[src/rtl/timer_pkg.sv]
// timer_pkg: shared state encoding and prescaler sizing for down_timer
package timer_pkg;
    typedef enum logic [1:0] {IDLE, ARMED, RUN} timer_state_t;
    localparam int PRESCALE_MAX = 256;
    function automatic int presc_width(input int p);
        return (p > PRESCALE_MAX) ? $clog2(PRESCALE_MAX) : (p > 1) ? $clog2(p) : 1;
    endfunction
endpackage

[src/rtl/tick_gen.sv]
// tick_gen: prescaler emitting one tick every PRESCALE enabled cycles
module tick_gen
    import timer_pkg::*;
#(
    parameter int PRESCALE = 1
) (
    input  logic clk,
    input  logic rst_n,
    input  logic clear,
    input  logic enable,
    output logic tick
);
    localparam int PW = presc_width(PRESCALE);
    localparam logic [PW-1:0] LAST = PW'(PRESCALE - 1);
    logic [PW-1:0] cnt_q, cnt_d;
    always_comb begin
        tick  = enable && (cnt_q == LAST);
        cnt_d = (clear || tick) ? '0 : enable ? cnt_q + PW'(1) : cnt_q;
    end
    always_ff @(posedge clk or negedge rst_n) begin
        if (!rst_n) cnt_q <= '0;
        else        cnt_q <= cnt_d;
    end
endmodule

[src/rtl/down_timer.sv]
// down_timer: loadable prescaled countdown timer with one-cycle done pulse.
// DOWN_TIMER_AUTO_RELOAD_EN: on expiry reload from the reload register and keep running.
module down_timer
    import timer_pkg::*;
#(
    parameter int WIDTH    = 4,
    parameter int PRESCALE = 1
) (
    input  logic             clk,
    input  logic             rst_n,
    input  logic             load_valid,
    input  logic [WIDTH-1:0] load_value,
    output logic             load_ready,
    input  logic             start,
    input  logic             pause,
    input  logic             abort,
    output logic [WIDTH-1:0] count,
    output logic             busy,
    output logic             done
);
    timer_state_t     state_q, state_d;
    logic [WIDTH-1:0] count_q, count_d;
    logic             done_q, done_d, busy_q, busy_d, tick;
`ifdef DOWN_TIMER_AUTO_RELOAD_EN
    logic [WIDTH-1:0] reload_q, reload_d;
`endif
    tick_gen #(.PRESCALE(PRESCALE)) u_tick (
        .clk    (clk),
        .rst_n  (rst_n),
        .clear  (state_q != RUN),
        .enable (state_q == RUN && !pause),
        .tick   (tick)
    );
    always_comb begin
        state_d = state_q;
        count_d = count_q;
        done_d  = 1'b0;
`ifdef DOWN_TIMER_AUTO_RELOAD_EN
        reload_d = reload_q;
`endif
        if (state_q == RUN) begin
            // abort beats the expiry decrement, so count keeps 1 and done stays low
            if (abort) state_d = IDLE;
            else if (tick) begin
                if (count_q == WIDTH'(1)) begin
                    done_d = 1'b1;
`ifdef DOWN_TIMER_AUTO_RELOAD_EN
                    count_d = reload_q;
                    state_d = (reload_q == '0) ? IDLE : RUN;
`else
                    count_d = '0;
                    state_d = IDLE;
`endif
                end else count_d = count_q - WIDTH'(1);
            end
        end else if (abort) state_d = IDLE;
        else if (load_valid) begin
            count_d = load_value;
`ifdef DOWN_TIMER_AUTO_RELOAD_EN
            reload_d = load_value;
`endif
            state_d = ARMED;
        end else if (start && state_q == ARMED) begin
            done_d  = (count_q == '0);
            state_d = (count_q == '0) ? IDLE : RUN;
        end
        busy_d = (state_d == RUN);
    end
    always_ff @(posedge clk or negedge rst_n) begin
        if (!rst_n) begin
            state_q  <= IDLE;
            count_q  <= '0;
            done_q   <= 1'b0;
            busy_q   <= 1'b0;
`ifdef DOWN_TIMER_AUTO_RELOAD_EN
            reload_q <= '0;
`endif
        end else begin
            state_q  <= state_d;
            count_q  <= count_d;
            done_q   <= done_d;
            busy_q   <= busy_d;
`ifdef DOWN_TIMER_AUTO_RELOAD_EN
            reload_q <= reload_d;
`endif
        end
    end
    assign load_ready = (state_q != RUN);
    assign count      = count_q;
    assign busy       = busy_q;
    assign done       = done_q;
endmodule

[config.mk]
export PLATFORM = ihp-sg13g2
export DESIGN_NAME = down_timer
export DESIGN_NICKNAME = d
export VERILOG_FILES = /design/src/rtl/timer_pkg.sv /design/src/rtl/tick_gen.sv /design/src/rtl/down_timer.sv
export SDC_FILE = /design/constraint.sdc
export NUM_CORES = 1
export LEC_CHECK = 0
export BUFFER_PORTS_ARGS = -buffer_cell sg13g2_buf_2
export CAP_MARGIN = 10
export CORE_AREA = 20 20 83 86
export CTS_CLUSTER_SIZE = 5
export DETAILED_ROUTE_END_ITERATION = 16
export DIE_AREA = 0 0 103 106
export GPL_TIMING_DRIVEN = 0
export PLACE_DENSITY = 0.53
export SLEW_MARGIN = 15
export SYNTH_ARGS = -nofsm -noshare
export SYNTH_HDL_FRONTEND = slang
export SYNTH_SLANG_ARGS = --single-unit
[constraint.sdc]
create_clock -name clk -period 2.5 [get_ports clk]
set_input_delay 0.125 -clock clk [delete_from_list [all_inputs] [get_ports clk]]
set_output_delay 0.125 -clock clk [all_outputs]
set_load 0.01 [all_outputs]
* Yosys cells after proc, flatten, opt, wreduce, memory -nomap -nowiden
Cells that the tools add are included.
Operators by class: add/sub/neg operators 2, $mul 0, div/mod/pow operators 0, order comparisons 0, equal/unequal tests 6, shifts and indexed selects 0, mux-type cells 23, bitwise gates (word level) 2, reduce and logical (&&, ||, !) cells 9
Operators with widths (count):
- $mux 4 | 6
- $mux 2 | 8
- $mux 1 | 9
- $eq 2x2->1 const B | 2
- $eq 4x1->1 const B | 1
- $logic_not 4->1 | 1
- $ne 2x2->1 const B | 2
- $reduce_bool 2->1 | 2
- $sub 4x1->4 const B | 1
- $logic_and 1x1->1 | 3
- $reduce_and 3->1 | 1
- $eq 2x1->1 const B | 1
- $not 1->1 | 2
- $add 1x1->1 const B | 1
- $logic_not 1->1 | 1
- $logic_or 1x1->1 | 1
Word-level totals: flip-flop bits (word level) 9, latch bits 0, RAM bits 0, ROM bits 0, bits of input ports 10, memories 0

* Longest topological paths before layout
Gate-level depths: netlist of the first run.
depth in word-level cells 7, mapped depth 5, gate-level depth less buffers 5

* By module
A second synthesis of the first run with hierarchy kept.
Unflattened totals: cell total of the unflattened synthesis 60, area, all modules 927.1 µm²
By module, submodules not included:
- down_timer | instances 1, cells an instance 56, area each 845.4 µm², seq. area each 391.9 µm²
- tick_gen | instances 1, cells an instance 4, area each 81.6 µm², seq. area each 49.0 µm²

* Least setup slack after synthesis of the first run
No wires, ideal clock.
path kind reg2reg, start register count_q[2] (netlist: count[2]), end register busy_q (netlist: busy), library setup time 0.124 ns, arrival time 0.729 ns, required time 2.376 ns, path slack 1.647 ns, cell stages (with the launch flop) 5, buffers on the path 0, path through dfrbpq_1 nor4_2 nand4_1 a221oi_1 nor3_1
On the way: longest elaborated chain between the ends 7
Ends and longest elaborated chain:
- from (decl) | RTL line down_timer.sv:22 | logic [WIDTH-1:0] count_q, count_d;
- from (signal assigned) | RTL line down_timer.sv:80 | count_q <= count_d;
- $logic_not 4->1 | RTL line down_timer.sv:65 | state_d = (count_q == '0) ? IDLE : RUN;
- $mux 2 | RTL line down_timer.sv:65
- $mux 2 | RTL line down_timer.sv:63 | end else if (start && state_q == ARMED) begin
- $mux 2 | RTL line down_timer.sv:57 | else if (load_valid) begin
- $mux 2 | RTL line down_timer.sv:56 | end else if (abort) state_d = IDLE;
- $mux 2 * | RTL line down_timer.sv:41 | if (state_q == RUN) begin
- $eq 2x2->1 * | RTL line down_timer.sv:67 | busy_d = (state_d == RUN);
- net busy_d | RTL line down_timer.sv:23 | logic done_q, done_d, busy_q, busy_d, tick;
- to (signal assigned) | RTL line down_timer.sv:82 | busy_q <= busy_d;
- to (decl) | RTL line down_timer.sv:23
The timed path passes the listed nets; every way through them passes the cells marked *. A chain may end at the register's enable or synchronous reset.

* Final worst setup path of the first run
start register state_q[1], end register count_q[3] (netlist: count[3])
On the way: longest elaborated chain between the ends 5
Ends and longest elaborated chain:
- from (decl) | RTL line down_timer.sv:21 | timer_state_t state_q, state_d;
- from (signal assigned) | RTL line down_timer.sv:79 | state_q <= state_d;
- $eq 2x2->1 * | RTL line down_timer.sv:31, down_timer.sv:41
- $logic_and 1x1->1 | RTL line down_timer.sv:31 | .enable (state_q == RUN && !pause),
- $logic_and 1x1->1 | RTL line tick_gen.sv:17 | tick = enable && (cnt_q == LAST);
- $ne 2x2->1 (no source line)
- $reduce_and 3->1 (no source line)
Mark *: on every way between the ends. The rest lies on a longest branch, timed or not.

==> run metrics, run 1 <==
status complete, no violations; combinational fraction of design power 14.7%; max-fanout violation count 0; number of global-route vias before repair 492; Num CTS Buffers 3; most common cell in the netlist dfrbpq_1; switching share of power 20.9%; Placed Cells 78; Final setup viols 0; cell area power density 288 nW/um^2; final wirelength 1.93 mm; DP Wirelength 1.60 mm; GRT Util Overall 2.60%; # fillers 264; yosys warns 1; Post-CTS Setup Repair Bufs 0; WHS 0.0808 ns; Slew @ Worst Pin 0.273 ns; Overflow after GRT 0; total of max-cap violations 0; final hold violations 0; crit path launch type register; CTS tree done; worst r2r path cells 6; clock power share 17.2%; Post-CTS Resized 0; Cell variety after synth 23; antenna violations before repair 0; final worst path period need 1.06 ns; Syn Inst Count 59; Final ANT Viol Nets 0; Layout area overhead 21.4%; CP Class register to register; hold bufs inserted after CTS 0; Metal3 usage 4.15%; fraction of layout cells with a size suffix above 1 26.8%; Reg clk slew, reported paths 0.06 ns; vias per cell 5.84; Die Ht 106 um; Clock Sinks 9; Worst Path Required 2.55 ns; maximum clock rate 942 MHz; worst-path fanout max 8; routability cong. 0.493; drt first pass iters 4; P_sw 68.3 uW; Final Util 30.0%; mean area per synthesized cell 15.8 um^2; CTS Buffer Depth 2; Leak 0.167 uW; hold-critical path depth 2; ys flop type dfrbpq_1; syn nets 69; maximum vdd drop 1.88 mV; RSZ-0062 raised after global routing false; Synth top area share 47.3%; sequential area share after synthesis 47.3%; PortBufs 16; core footprint 3770 um^2; n_taps 0; internal power 258 uW; # nets final 93; class of the worst hold path primary input to register; diodes inserted 0; first-pass GRT wire length 2.97 mm; Worst slew margin 89.1%; crit share post-route 42.5%; Slew Viols, Final 0; arrival time at the worst endpoint 1.11 ns; pin count of the biggest net entering global routing 9; post-route setup TNS 0 ns; GRT busiest layer Metal2; die area 10900 um^2; synthesis-stage register bit count 9; Boundary Pins 17; GR Layer Usage Metal4 0%; DRT iter0 DRCs 26; synthesized area 933 um^2; H-Tree Depth 1; Metal2 capacity usage during global routing 6.62%; Die Wd 103 um; cell taking the most area after synthesis dfrbpq_1; commonest cells in the netlist 9 x dfrbpq_1, 6 x inv_1, 6 x o21ai_1; Placement Rows 16; Non-Filler Instances 82; Skew-Pair Late Insertion Delay 0.16 ns; Vias 479; synth top area cells dfrbpq_1 47%, o21ai_1 5.8%, a21o_1 4.1%; CP Capture Type register; Root Buffer Master buf_2; sequential power share 68.1%; initial core utilization 24.7%; Remaining DRCs 0; clk_skew 0.00252 ns; drt wl/cell 23.6 um
sequential cells by signal, indices dropped and copies added, names as in the netlist:
| register | cells |
|---|---|
| state_q | 2 |
| busy | 1 |
| u_tick.cnt_q | 1 |
| count | 4 |
| done | 1 |
layer usage:
metal	wire length, um	share of wire (%)
Metal2	990	51
Metal5	0	0
Metal3	920	48
Metal4	23	1.2
cell families (layout without fill, tap and decap cells):
kind of cell | Yosys count | count (layout) | share of synthesized area (%)
simple gates | 27 | 27 | 28.8
buf+inv | 7 | 30 | 5.06
mux | 1 | 1 | 1.95
flops | 9 | 9 | 47.3
compound gates | 15 | 15 | 16.9
area by class of cell:
type	count	area, um^2	area share [%]
buffer	1	14.5	1.28
sequential	9	441	38.9
clock inverter	1	5.44	0.481
clock buffer	3	27.2	2.40
timing repair buffer	19	167	14.7
multi-input combinational	43	445	39.3
inverter	6	32.7	2.88
cell usage in the layout (no fill, tap or decap), drive strengths merged, types with 2 or more instances in the layout:
cell type	instances
a21oi	2
nand4	3
a21o	3
nor2b	3
dfrbpq	9
buf	23
inv	7
nand3	4
o21ai	6
a22oi	3
nor2	4
nor4	2
nand2b	2
nand2	2
nor3	3
critical path: stages (launching register included):
cell and delay (ns):
dfrbpq_1 0.22, nor2b_2 0.15, buf_4 0.12, buf_1 0.15
nand4_1 0.13, nor2b_1 0.09, a21o_1 0.10
through the flow:
step | setup WS [ns] | instance area (um^2) | total power (uW)
final | 1.44 | 1130 | 326
after global routing | 1.34 | 1130 | 341
after CTS | 1.43 | 1130 | 330
after detailed placement | 1.44 | 1100 | 274
after global placement | 1.56 | 1080 | 274
after floorplan | 1.65 | 933 | 247
path summary, 6_finish.rpt:
kind / startpoint / slack [ns] / end
worst max-delay path: state_q[1] / 1.44 / count[3]
worst min-delay path: abort / 0.08 / done
worst max register to register: state_q[1] / 1.44 / count[3]
worst min register to register: u_tick.cnt_q / 0.31 / u_tick.cnt_q
max in group asynchronous: rst_n / 2.07 / count[0]
min in group asynchronous: rst_n / 0.14 / u_tick.cnt_q
power by group through the flow:
stage / registers [uW] / clock network [uW] / logic (uW)
global placement: 226 / 0 / 48.3
CTS: 223 / 58.2 / 49.1
global route: 224 / 63.8 / 53.4
floorplan: 225 / 0 / 22.6
finish: 222 / 56.2 / 47.9
detailed placement: 226 / 0 / 49.0
No activity file was read; power rests on OpenSTA's default activity.
==> run 2: changes to the inputs <==
--- a/config.mk
+++ b/config.mk
@@ -12,7 +12,7 @@
 export DETAILED_ROUTE_END_ITERATION = 16
 export DIE_AREA = 0 0 103 106
 export GPL_TIMING_DRIVEN = 0
-export PLACE_DENSITY = 0.53
+export PLACE_DENSITY = 0.55
 export SLEW_MARGIN = 15
 export SYNTH_ARGS = -nofsm -noshare
 export SYNTH_HDL_FRONTEND = slang
==> constraint.sdc (replaced) <==
create_clock -name clk -period 0.9 [get_ports clk]
set_input_delay 0.045 -clock clk [delete_from_list [all_inputs] [get_ports clk]]
set_output_delay 0.045 -clock clk [all_outputs]
set_load 0.01 [all_outputs]
==> run 2 against run 1 <==
Compared with the run above:
- the flow now finishes with violations (negative setup slack)
- critical path depth shrank 2
- wire length rose by 13%
- sequential cell count stayed put
- clock skew grew 0.00082 ns
==> run metrics, run 2 (synthesized netlist as in run 1, its figures left out) <==
failing checks negative setup slack; Root Buffer Master buf_2; critical-path cell list nor2b_2 -> nand4_1 -> a221oi_1 -> nor3_1; Worst path slowest cell a221oi_1; Total Power 936 uW; final wirelength 2.19 mm; delay of the slowest cell on the worst path 0.23 ns; worst-path fanout max 4; total of max-cap violations 0; crit path launch type register; Worst Path Required 0.94 ns; Remaining DRCs 0; Skew-Pair Late Insertion Delay 0.16 ns; maximum clock rate 1060 MHz; PortBufs 16; Vias 534; Slew @ Worst Pin 0.246 ns; Leak 0.165 uW; RSZ-0062 raised after global routing true; Boundary Pins 17; initial core utilization 24.7%; core footprint 3770 um^2; Final ANT Viol Nets 0; max-fanout violation count 0; # nets final 97; Post-Place Worst Slack -0.156 ns; final instance area 1230 um^2; first-pass GRT wire length 3.59 mm; # fillers 259; Worst slew margin 90.2%; fraction of layout cells with a size suffix above 1 34.9%; fin worst setup slack -0.0393 ns; Metal4 routed WL 52 um; Reg clk slew, reported paths 0.05 ns; DRT iter0 DRCs 30; die area 10900 um^2; Metal3 wire length 983 um; CTS tree done; Die Ht 106 um; dpl cell area 1100 um^2; Num CTS Buffers 3; clk_skew 0.00334 ns; drt first pass iters 4; cell area power density 759 nW/um^2; DP Wirelength 1.71 mm; WL Metal2 1.15 mm; H-Tree Depth 1; max reg flops 4; status finished, violations left; CP Class register to register; maximum vdd drop 3.05 mV; antenna violations before repair 0; Layout area overhead 32.3%; crit share post-route 104%; most frequent cells in the layout 20 x buf_2, 7 x inv_1, 6 x o21ai_1, 6 x dfrbpq_1, 5 x buf_1; drt wl/cell 25.5 um; final worst path period need 0.939 ns; Clock Sinks 9; Slew Viols, Final 0; Final Util 32.7%; vias per cell 6.21; Placement Rows 16; most common cell after layout, fill and taps aside buf_2; class of the worst hold path primary input to asynchronous set/reset pin; FF+latch area 446 um^2; diodes inserted 0; routability cong. 0.506; n_taps 0; GRT Util Overall 3.09%; CTS Buffer Depth 2; pin count of the biggest net entering global routing 9; Final setup viols 3; final hold violations 0; CP Capture Type register; number of global-route vias before repair 538; Overflow after GRT 0; Multi-input gate area 463 um^2; arrival time at the worst endpoint 0.98 ns; Die Wd 103 um
## run 2: cell types whose count changed in the layout (fill, tap and decap cells not counted), sizes merged
cell,before,now
buf,23,27
## run 2: repair_timing
item                                    4_1_cts  5_1_grt
pin swaps                                     3        3
hold buffers                                  0        0
resized for setup                             6        6
endpoints found under the setup margin        7        7
setup buffers                                 3        1
## run 2: cell type report
class,instances,area share (%)
plain buffers,1,1.91
clock buffers,3,2.21
clock inverters,1,0.441
inverters,6,2.65
multi-input cells,43,37.5
flip-flops and latches,9,36.2
repair buffers,23,19.1
## run 2: final timing paths
| path | cells past startpoint | startpoint | endpoint | slack [ns] |
|---|---|---|---|---|
| hold reg to reg | 1 | u_tick.cnt_q | u_tick.cnt_q | 0.30 |
| min in group clk | 2 | pause | u_tick.cnt_q | 0.06 |
| setup reg to reg | 4 | state_q[1] | busy | -0.04 |
| max in group asynchronous | 2 | rst_n | count[3] | 0.53 |
| hold / removal | 1 | rst_n | u_tick.cnt_q | 0.06 |
| setup / recovery | 4 | state_q[1] | busy | -0.04 |
## run 2: report_power, final
part	internal, uW	switching [uW]
clock	69.6	91.5
sequential	587	37.1
combinational	72.8	78.1
## run 2: through the flow
stage	setup TNS [ns]	cells	hold slack, ns
finish	-0.0553	86	0.0606
global route	-0.352	86	0.0436
CTS	0	85	0.0563
detailed placement	-0.673	78	0.227
global placement	-0.148	75	0.225
floorplan	0	59	0.0977
## run 2: metal layers
layer   up-vias  global-route usage, %  part of all wire [%]
Metal1      273                      -                     -
Metal2      247                   7.95                    53
Metal3       14                   4.87                    45
Metal4        0                      0                   2.4
Metal5        -                      0                     0
## run 2: worst max-delay path, delay by kind of cell, from the launching register on
family	cells	cell delay [ns]
AND/OR/NAND/NOR	3	0.39
AO/OA/AOI/OAI	1	0.23
flip-flops	1	0.20
==> run 3: changes to the inputs <==
--- a/config.mk
+++ b/config.mk
@@ -8,6 +8,7 @@
 export BUFFER_PORTS_ARGS = -buffer_cell sg13g2_buf_2
 export CAP_MARGIN = 10
 export CORE_AREA = 20 20 83 86
+export CTS_BUF_LIST = sg13g2_buf_16
 export CTS_CLUSTER_SIZE = 5
 export DETAILED_ROUTE_END_ITERATION = 16
 export DIE_AREA = 0 0 103 106
==> run 3 against run 2 <==
Compared with the run above:
- the flow still finishes with violations (negative setup slack)
- clock skew fell by 0.0027 ns
- clock power rose to 3.9 times the previous value
- die area did not move
- critical path depth rose by 1
- global-route usage barely moved
- count of clock-buffer cells in the layout did not move
==> run metrics, run 3 (synthesized netlist as in run 1, its figures left out) <==
n_taps 0; FF-to-FF setup slack -0.007 ns; worst reg2reg startpoint state_q[1]; pin count of the biggest net entering global routing 9; vias per cell 6.15; Slew Viols, Final 0; crit path launch type register; GRT Util Overall 3.12%; DRT iter0 DRCs 38; Root Buffer Master buf_16; initial core utilization 24.7%; die area 10900 um^2; worst-path fanout max 8; final wirelength 2.25 mm; Worst slew margin 90.1%; final worst path period need 0.907 ns; drt wl/cell 26.1 um; Skew-Pair Late Insertion Delay 0.12 ns; crit share post-route 101%; Placement Rows 16; core footprint 3770 um^2; max reg flops 4; hold bufs inserted after CTS 0; RSZ-0062 raised after global routing true; Reg clk slew, reported paths 0.02 ns; Final setup viols 1; routability cong. 0.506; Boundary Pins 17; WHS 0.103 ns; Final Util 35.6%; antenna violations before repair 0; Overflow after GRT 0; Die Ht 106 um; CTS tree done; worst r2r path cells 5; first-pass GRT wire length 3.50 mm; failing checks negative setup slack; Vias 529; Clock Sinks 9; CP Capture Type register; post-route setup TNS -0.00659 ns; Final ANT Viol Nets 0; # nets final 97; max-fanout violation count 0; class of the worst hold path primary input to asynchronous set/reset pin; PortBufs 16; cell area power density 1050 nW/um^2; Slew @ Worst Pin 0.248 ns; fraction of layout cells with a size suffix above 1 37.2%; Leak 0.162 uW; r2r endpoint count[3]; H-Tree Depth 1; Layout area overhead 44.2%; maximum vdd drop 5.29 mV; status finished, violations left; Num CTS Buffers 3; final hold violations 0; CTS Buffer Depth 2; diodes inserted 0; DP Wirelength 1.71 mm; fin worst setup slack -0.00659 ns; maximum clock rate 1100 MHz; most frequent cells in the layout 16 x buf_2, 7 x dfrbpq_1, 6 x inv_1, 6 x o21ai_1, 5 x buf_1; arrival time at the worst endpoint 0.91 ns; most common cell after layout, fill and taps aside buf_2; total of max-cap violations 0; Die Wd 103 um; Worst Path Required 0.90 ns; number of global-route vias before repair 535; CP Class register to register; Remaining DRCs 0; clk_skew 0.000603 ns; drt first pass iters 4
## run 3: worst max-delay path by stage
stage                    start       end  slack, ns
floorplan             count[2]      busy       0.05
global placement      count[2]      busy      -0.07
detailed placement  state_q[1]  count[3]      -0.16
CTS                 state_q[1]  count[3]     -0.001
global route        state_q[1]  count[3]      -0.08
finish              state_q[1]  count[3]     -0.007
## run 3: layout make-up
cell class	count	area, um^2
plain buffers	1	23.6
clock buffers	3	136
clock inverters	1	5.44
fillers	248	2430
inverters	6	34.5
multi-input cells	43	472
flip-flops and latches	9	445
repair buffers	23	229
## run 3: repair_timing
item	4_1_cts	5_1_grt
gates resized for setup	6	8
pin swaps	3	4
endpoints found under the setup margin	7	7
cloned	0	0
setup buffers	3	1
## run 3: worst max-delay path, stage by stage, from the launching register on
cell and delay, ns:
dfrbpq_2 0.19, nor2b_2 0.15, buf_8 0.11, buf_8 0.08
mux2_1 0.15, a21o_1 0.11
## run 3: metal layers
| metal | wire [um] | GRT usage [%] | part of all wire [%] |
|---|---|---|---|
| Metal2 | 1260 | 8.46 | 56 |
| Metal3 | 946 | 4.61 | 42 |
| Metal4 | 42 | 0 | 1.9 |
| Metal5 | 0 | 0 | 0 |
## run 3: stage by stage
step	total power [uW]	cell area [um^2]	worst slack, ns	cells
final	1410	1340	-0.00659	86
after global routing	1460	1340	-0.0835	86
after CTS	1400	1290	-0.000974	85
after detailed placement	764	1100	-0.156	78
after global placement	759	1080	-0.0739	75
after floorplan	687	933	0.0466	59
## run 3: where the power goes
group          internal [uW]  switching (uW)  total [uW]
combinational           72.2            79.9         152
sequential               592            37.9         630
clock                    488             139         626
total                   1150             256        1410
